<file path="src/rtl/monocicle_trace_buffer_pkg.sv">
// Shared types and constants for the monocicle execution-trace recorder.
// Channel indices give the slice order inside one captured sample (pc in the LSBs).
package monocicle_trace_buffer_pkg;

  localparam int DEF_DATA_W    = 32;
  localparam int DEF_DEPTH     = 16;
  localparam int DEF_POST_TRIG = 8;

  localparam int NUM_CH   = 4;
  localparam int CH_PC    = 0;
  localparam int CH_INSTR = 1;
  localparam int CH_ALU   = 2;
  localparam int CH_DRAM  = 3;

  typedef enum logic [1:0] {
    ST_IDLE    = 2'd0,
    ST_ARMED   = 2'd1,
    ST_POST    = 2'd2,
    ST_READOUT = 2'd3
  } state_t;

  function automatic logic is_capturing(input state_t s);
    return (s == ST_ARMED) || (s == ST_POST);
  endfunction

endpackage

</file>
<file path="src/rtl/monocicle_trace_buffer_if.sv">
// Readout stream of the trace buffer: one captured sample per transfer, oldest first.
interface monocicle_trace_buffer_if #(
  parameter int DATA_W = 32
) ();
  import monocicle_trace_buffer_pkg::*;

  // A sample moves on every rising edge where rd_valid && rd_ready. Once rd_valid is
  // high, rd_data and rd_last stay constant until that transfer; rd_ready may change freely.
  logic                     rd_valid;
  logic                     rd_ready;
  logic [NUM_CH*DATA_W-1:0] rd_data;
  logic                     rd_last;

  modport master (
    output rd_valid,
    output rd_data,
    output rd_last,
    input  rd_ready
  );

  modport slave (
    input  rd_valid,
    input  rd_data,
    input  rd_last,
    output rd_ready
  );

endinterface

</file>
<file path="src/rtl/monocicle_trace_buffer_trace_ram.sv">
// Simple dual-port sample store: synchronous write, registered read with hold-on-idle.
// The read register is the readout data register, so it only advances when re is high.
module monocicle_trace_buffer_trace_ram #(
  parameter int WIDTH = 128,
  parameter int DEPTH = 16,
  parameter int ADDR_W = $clog2(DEPTH)
) (
  input  logic              clk,
  input  logic              rst_n,
  input  logic              we,
  input  logic [ADDR_W-1:0] waddr,
  input  logic [WIDTH-1:0]  wdata,
  input  logic              re,
  input  logic [ADDR_W-1:0] raddr,
  output logic [WIDTH-1:0]  rdata
);

  logic [WIDTH-1:0] mem [DEPTH];

  always_ff @(posedge clk) begin
    if (we) begin
      mem[waddr] <= wdata;
    end
  end

  always_ff @(posedge clk or negedge rst_n) begin
    if (!rst_n) begin
      rdata <= '0;
    end else if (re) begin
      rdata <= mem[raddr];
    end
  end

endmodule

</file>
<file path="src/rtl/monocicle_trace_buffer.sv">
// Circular execution-trace capture for the single-cycle core: records pc/instr/alu/dram
// every clock while armed, stops on a pc match (plus post-trigger samples) or when full.
module monocicle_trace_buffer
  import monocicle_trace_buffer_pkg::*;
#(
  parameter int DATA_W    = DEF_DATA_W,
  parameter int DEPTH     = DEF_DEPTH,
  parameter int POST_TRIG = DEF_POST_TRIG
) (
  input  logic                     clk,
  input  logic                     rst_n,
  input  logic [DATA_W-1:0]        pc_in,
  input  logic [DATA_W-1:0]        instr_in,
  input  logic [DATA_W-1:0]        alures_in,
  input  logic [DATA_W-1:0]        dram_in,
  input  logic                     arm,
  input  logic                     mode,
  input  logic [DATA_W-1:0]        trig_pc,
  monocicle_trace_buffer_if.master rd,
  output logic                     busy,
  output logic                     triggered,
  output logic [$clog2(DEPTH):0]   count,
  output state_t                   state_dbg
);

  localparam int PTR_W = $clog2(DEPTH);
  localparam int CNT_W = PTR_W + 1;
  localparam logic [CNT_W-1:0] FULL     = CNT_W'(DEPTH);
  localparam logic [CNT_W-1:0] POST_LIM = CNT_W'(POST_TRIG);
  localparam int SAMPLE_W = NUM_CH * DATA_W;

  state_t             state, state_nx;
  logic [PTR_W-1:0]   wr_ptr, rd_addr;
  logic [CNT_W-1:0]   cnt, cnt_inc, rd_idx, post_cnt;
  logic               trig_q, valid_q, last_q;
  logic               capture, hit, fill, ren, xfer, done;
  logic [SAMPLE_W-1:0] wdata, ram_q;

  always_comb begin
    wdata = '0;
    wdata[CH_PC*DATA_W    +: DATA_W] = pc_in;
    wdata[CH_INSTR*DATA_W +: DATA_W] = instr_in;
    wdata[CH_ALU*DATA_W   +: DATA_W] = alures_in;
    wdata[CH_DRAM*DATA_W  +: DATA_W] = dram_in;
  end

  // arm always wins: the arm edge itself neither captures nor triggers.
  always_comb begin
    capture = is_capturing(state) && !arm;
    cnt_inc = (cnt == FULL) ? cnt : cnt + CNT_W'(1);
    hit     = (state == ST_ARMED) && !arm && !mode && (pc_in == trig_pc);
    fill    = (state == ST_ARMED) && !arm && mode && (cnt_inc == FULL);
    xfer    = valid_q && rd.rd_ready;
    done    = xfer && last_q;
    ren     = (state == ST_READOUT) && !arm && (rd_idx < cnt) && (!valid_q || rd.rd_ready);
    // Oldest sample sits count entries behind the write pointer; DEPTH wraps to zero.
    rd_addr = wr_ptr - cnt[PTR_W-1:0] + rd_idx[PTR_W-1:0];
  end

  always_comb begin
    state_nx = state;
    if (arm) begin
      state_nx = ST_ARMED;
    end else begin
      case (state)
        ST_IDLE:    state_nx = ST_IDLE;
        ST_ARMED: begin
          if (hit) begin
            if (POST_TRIG == 0) state_nx = ST_READOUT;
            else                state_nx = ST_POST;
          end else if (fill) begin
            state_nx = ST_READOUT;
          end
        end
        ST_POST: begin
          if (post_cnt + CNT_W'(1) == POST_LIM) state_nx = ST_READOUT;
        end
        ST_READOUT: begin
          if (done) state_nx = ST_IDLE;
        end
        default:    state_nx = ST_IDLE;
      endcase
    end
  end

  always_ff @(posedge clk or negedge rst_n) begin
    if (!rst_n) begin
      state    <= ST_IDLE;
      wr_ptr   <= '0;
      cnt      <= '0;
      rd_idx   <= '0;
      post_cnt <= '0;
      trig_q   <= 1'b0;
      valid_q  <= 1'b0;
      last_q   <= 1'b0;
    end else begin
      state <= state_nx;
      if (arm) begin
        wr_ptr   <= '0;
        cnt      <= '0;
        rd_idx   <= '0;
        post_cnt <= '0;
        trig_q   <= 1'b0;
        valid_q  <= 1'b0;
        last_q   <= 1'b0;
      end else begin
        if (capture) begin
          wr_ptr <= wr_ptr + PTR_W'(1);
          cnt    <= cnt_inc;
        end
        if (hit || fill) begin
          trig_q <= 1'b1;
        end
        if (state == ST_POST) begin
          post_cnt <= post_cnt + CNT_W'(1);
        end
        // The RAM read register doubles as the output register, so a new read is
        // issued only when the current sample is absent or leaving this cycle.
        if (ren) begin
          rd_idx  <= rd_idx + CNT_W'(1);
          valid_q <= 1'b1;
          last_q  <= (rd_idx + CNT_W'(1) == cnt);
        end else if (xfer) begin
          valid_q <= 1'b0;
          last_q  <= 1'b0;
        end
        if (done) begin
          rd_idx <= '0;
        end
      end
    end
  end

  monocicle_trace_buffer_trace_ram #(
    .WIDTH (SAMPLE_W),
    .DEPTH (DEPTH)
  ) u_ram (
    .clk   (clk),
    .rst_n (rst_n),
    .we    (capture),
    .waddr (wr_ptr),
    .wdata (wdata),
    .re    (ren),
    .raddr (rd_addr),
    .rdata (ram_q)
  );

  assign rd.rd_valid = valid_q;
  assign rd.rd_data  = ram_q;
  assign rd.rd_last  = last_q;
  assign busy        = is_capturing(state);
  assign triggered   = trig_q;
  assign count       = cnt;
  assign state_dbg   = state;

endmodule

</file>
<file path="src/flat_wrapper.sv">
// flat-port wrapper written by rule: the top's interface ports become plain ports
module monocicle_trace_buffer_flat import monocicle_trace_buffer_pkg::*;
#(
  parameter int DATA_W    = DEF_DATA_W,
  parameter int DEPTH     = DEF_DEPTH,
  parameter int POST_TRIG = DEF_POST_TRIG
)
  (clk, rst_n, pc_in, instr_in, alures_in, dram_in, arm, mode, trig_pc, busy, triggered, count, state_dbg, rd_rd_valid, rd_rd_data, rd_rd_last, rd_rd_ready);
  monocicle_trace_buffer_if #(.DATA_W(DATA_W)) rd_i ();
  input  logic clk;
  input  logic rst_n;
  input  logic [DATA_W-1:0] pc_in;
  input  logic [DATA_W-1:0] instr_in;
  input  logic [DATA_W-1:0] alures_in;
  input  logic [DATA_W-1:0] dram_in;
  input  logic arm;
  input  logic mode;
  input  logic [DATA_W-1:0] trig_pc;
  output logic busy;
  output logic triggered;
  output logic [$clog2(DEPTH):0] count;
  output state_t state_dbg;
  output wire logic [$bits(rd_i.rd_valid)-1:0] rd_rd_valid;
  output wire logic [$bits(rd_i.rd_data)-1:0] rd_rd_data;
  output wire logic [$bits(rd_i.rd_last)-1:0] rd_rd_last;
  input wire logic [$bits(rd_i.rd_ready)-1:0] rd_rd_ready;
  assign rd_rd_valid = rd_i.rd_valid;
  assign rd_rd_data = rd_i.rd_data;
  assign rd_rd_last = rd_i.rd_last;
  assign rd_i.rd_ready = rd_rd_ready;
  monocicle_trace_buffer #(.DATA_W(DATA_W), .DEPTH(DEPTH), .POST_TRIG(POST_TRIG)) u_core (.clk(clk), .rst_n(rst_n), .pc_in(pc_in), .instr_in(instr_in), .alures_in(alures_in), .dram_in(dram_in), .arm(arm), .mode(mode), .trig_pc(trig_pc), .rd(rd_i), .busy(busy), .triggered(triggered), .count(count), .state_dbg(state_dbg));
endmodule
</file>
<file path="config.mk">
export PLATFORM = asap7
export DESIGN_NAME = monocicle_trace_buffer_flat
export DESIGN_NICKNAME = d
export VERILOG_FILES = /design/src/rtl/monocicle_trace_buffer_pkg.sv /design/src/rtl/monocicle_trace_buffer_if.sv /design/src/rtl/monocicle_trace_buffer_trace_ram.sv /design/src/rtl/monocicle_trace_buffer.sv /design/src/flat_wrapper.sv
export SDC_FILE = /design/constraint.sdc
export NUM_CORES = 2
export LEC_CHECK = 0
export ABC_CLOCK_PERIOD_IN_PS = 469
export BUFFER_PORTS_ARGS = -buffer_cell BUFx2_ASAP7_75t_R
export CAP_MARGIN = 10
export CORE_MARGIN = 0.5
export CORE_UTILIZATION = 25
export CORNER = TC
export DETAILED_ROUTE_END_ITERATION = 8
export GPL_TIMING_DRIVEN = 0
export PLACE_DENSITY = 0.5
export SLEW_MARGIN = 20
export SYNTH_ARGS = -nofsm -noshare
export SYNTH_HDL_FRONTEND = slang
export SYNTH_SLANG_ARGS = --single-unit
</file>
<file path="constraint.sdc">
# times in ps, capacitances in fF
create_clock -name clk -period 469 [get_ports clk]
set_input_delay 23.45 -clock clk [delete_from_list [all_inputs] [get_ports clk]]
set_output_delay 23.45 -clock clk [all_outputs]
set_load 1 [all_outputs]
</file>
==> metrics.cfg <==
[worst_hold_path]
min_delay_worst_type=primary input to flop
hold-path-cell-count=8

[power]
pwr_density_cell_mw_per_mm2=10740
static-leakage-power_nw=1486
power.ir.vdd_worst_uv=6385
power_mw=17.53

[detailed_routing]
vias=111242
avgRoutedWirePerCell_um=4.108
drt_drc_violations_left=0
first_pass_iters=4
highest_signal_layer=M7
m4WireLength_um=5293
postRouteWirelength_um=54320
detail-route-antenna-nets=0
m3_wirelength_um=24970
m2_length_um=22960
vias_per_cell=8.413
initialDrtViolationCount=2796

[sta]
maxClockFrequency_mhz=1993
maxSlewHeadroom_pct=29.80
timing.final.crit_share_pct=107.0
finalSetupTns_ps=-2810
grt_setup_unrepaired=true
setup_viol=127
worstMarginPinSlew_ps=224.6
finalHoldWorstSlack_ps=20.42
clock-skew-final_ps=13.74
timing.final.max_slew_violations=0
layout_min_cycle_time_ps=501.6
post-route-worst-setup-slack_ps=-32.65
finalHoldViolations=0

[clocking]
clk_pin_slew_ps=25
ctsHtreeMaxLevel=3
cts_tree=built
clock_path_buffers=4
cts_inserted_buffers=120
ctsRootBufferMaster=BUFx16f
clock_latency_late_sink_ps=137
cts_sinks=2200

[finish]
finalInstanceArea_sq_mm=0.001633
count_of_placed_standard_cells_in_the_final_layout_fillers_left_out=13222
final_nets=12312
layout.filler_cells=25941
syn_to_final_growth_pct=14.52
antenna_cells=0
utilization_pct=28.73
post_route_cells_drive_above_1_share_pct=40.83

[grt]
grt_first_pass_wirelength_um=71330
first_global_vias=91218
grt_usage_pct=10.58
overflow=0
grt_max_degree=44

[worst_setup_path]
cp.arrival_ps=613
worst-r2r-setup-slack_ps=-33
path_cells=INVx2 > FAx1 > INVx1 > FAx1 > INVx1 > FAx1 > BUFx3 > INVx2 > OR2x6 > BUFx6f > BUFx6f > OA33x2 > OA211x2 > AOI221x1
number_of_stages_on_the_worst_setup_path=14
cp_data_required_time_ps=581
crit-reg2reg-launch=u_core.count[1]
setup.worst_path.start=u_core.count[1]
end_kind=flop
worst_path_largest_cell_delay_ps=66
most_prevalent_standard_cell_on_the_critical_path=FAx1
worstReg2RegEnd=u_core.u_ram.rdata[79]
path_class=flop to flop
worst_setup_path_endpoint=u_core.u_ram.rdata[79]
ff2ff_path_depth=14
timing.critical_path.from_type=flop
timing.critical_path.max_delay_family=buffers and inverters
maximum_fanout_along_the_worst_path=10
slowest_stage=DFFASRHQNx1
worstPathBufferInverterCount=7

[die]
fp.dieArea_sq_mm=0.005855
chipWidth_um=76.52
pin_count=304
floorplan.initialDensity_pct=25.09
fp.dieH_um=76.52
placeableCoreArea_sq_mm=0.005683
floorplan.rows=279

[logic_synthesis]
syn-instance-count=10643
ys_seq_area_share_pct=45.93
warning_count_from_the_yosys_run=1
syn_area_sq_mm=0.001426
netlist-cell-type-count=41
register_bit_total_from_synthesis=2200
avgSynthCellArea_sq_um=0.1340

[place]
dpl_cell_area_sq_mm=0.001484
finalWeightedCongestion=0.5767
buffer_ports.inserted=278
dpl.cell_count=12054
place_hpwl_um=35860
dpl_worst_slack_ps=-179.1

[run_status]
outcome=complete, but fails checks
violated_checks=setup timing

[job]
max-cap-violations=0

==> state kept, by name, indices dropped and copies added (netlist names) <==
register and flops:
u_core.rd.rd_valid 1, u_core.u_ram.rdata 128, u_core.post_cnt 5, u_core.rd.rd_last 1, u_core.count 5, u_core.triggered 1
u_core.wr_ptr 4, u_core.rd_idx 5, u_core.u_ram.mem 2048, u_core.state_dbg 2
==> Yosys cell counts, drive strengths merged <==
library cell,n,area [sq um]
AO22,12,1.575
OR3,139,12.16
OR4,6,0.6124
NAND3,1,0.1604
AO21,2181,190.8
OA33,385,56.13
NOR2,2061,180.3
OA21,5,0.5103
XOR2,5,0.8019
AND4,137,13.98
AOI221,128,26.13
AO32,2,0.2333
AND3,14,1.225
AOI211,1,0.1750
OR2,10,0.8748
OR5,4,0.4666
OA22,1,0.1458
XNOR2,31,4.986
OA31,3,0.6561
AND2,1935,169.3
OAI22,7,1.021
INV,178,7.786
DFFASRHQN,152,57.62
FA,4,0.8165
OAI21,12,1.400
NAND2,13,1.137
TIEHI,1,0.04374
OA222,1,0.1750
AOI22,2,0.2916
DFFHQN,2048,597.2
AO222,1,0.1750
BUF,1013,77.97
AO221,3,0.4374
NOR3,1,0.1604
OA211,133,15.51
AND5,13,2.741
==> worst min-delay path, stage by stage <==
cell and delay, ps:
BUFx2 15, BUFx2 18, BUFx2 18, BUFx2 17, BUFx2 17, BUFx2 20
BUFx2 25, AO21x1 23
==> layout make-up <==
type | instances | area (sq um) | share of cell area [%]
plain buffers | 1010 | 89.32 | 5.471
clock inverters | 37 | 4.607 | 0.2822
flip-flops and latches | 2200 | 654.8 | 40.11
tie cells | 152 | 6.648 | 0.4072
multi-input cells | 7251 | 685.6 | 42.00
clock buffers | 185 | 62.45 | 3.825
well taps | 979 | 28.55 | 1.749
repair buffers | 1230 | 92.74 | 5.681
inverters | 178 | 7.859 | 0.4814
==> report_power, final <==
part	internal, mW	switching, mW
Sequential	6.91	0.569
Clock	2.99	2.13
Combinational	2.72	2.21
Total	12.6	4.91
==> how the worst min path moves through the flow <==
stage	startpoint	endpoint	slack (ps)
after floorplan	rst_n	u_core.count[0]	2
final	alures_in[21]	u_core.u_ram.mem[11][85]	20
after global placement	dram_in[26]	u_core.u_ram.mem[10][122]	60
after CTS	instr_in[25]	u_core.u_ram.mem[14][57]	0.1
after global routing	instr_in[19]	u_core.u_ram.mem[14][51]	18
after detailed placement	rst_n	u_core.u_ram.rdata[11]	33
==> metal layers <==
metal | global-route usage, % | up-vias
M1 | - | 38628
M2 | 26.60 | 64958
M3 | 20.69 | 7073
M4 | 2.887 | 566
M5 | 1.407 | 13
M6 | 0.001047 | 4
M7 | 0.01959 | -
==> placed cells by master (no fill, tap or decap), drive strengths merged, types with 2 or more instances in the layout <==
cell / Yosys / layout
CKINVDC: 0 / 6
NOR2: 2061 / 2061
OA211: 133 / 133
AO221: 3 / 3
TIEHI: 1 / 152
AND4: 137 / 137
AOI221: 128 / 128
DFFASRHQN: 152 / 152
AND2: 1935 / 1935
AND3: 14 / 14
OA33: 385 / 385
XNOR2: 31 / 31
XOR2: 5 / 5
OR3: 139 / 139
OR5: 4 / 4
FA: 4 / 4
OA21: 5 / 5
AO32: 2 / 2
AND5: 13 / 13
OR4: 6 / 6
BUF: 1013 / 2425
AO21: 2181 / 2181
INV: 178 / 209
OAI22: 7 / 7
AOI22: 2 / 2
NAND2: 13 / 13
OAI21: 12 / 12
OR2: 10 / 10
OA31: 3 / 3
DFFHQN: 2048 / 2048
AO22: 12 / 12
==> timing repair <==
action,in CTS,in global routing
endpoints found under the hold margin,2189,0
cloned,6,5
setup buffers,8,7
endpoints found under the setup margin,128,190
resized for setup,275,78
hold buffers,923,0
pin swaps,22,12
==> cell families after synthesis <==
kind of cell / count (synthesis) / share of synthesized area, %
other: 1 / 0.003068
adder cells (fa/ha/maj): 4 / 0.05727
AND/OR/NAND/NOR: 4334 / 26.87
AO/OA/AOI/OAI: 2877 / 20.72
buffers and inverters: 1191 / 6.015
XOR/XNOR: 36 / 0.4060
flip-flops: 2200 / 45.93
No activity file was read; power rests on OpenSTA's default activity.
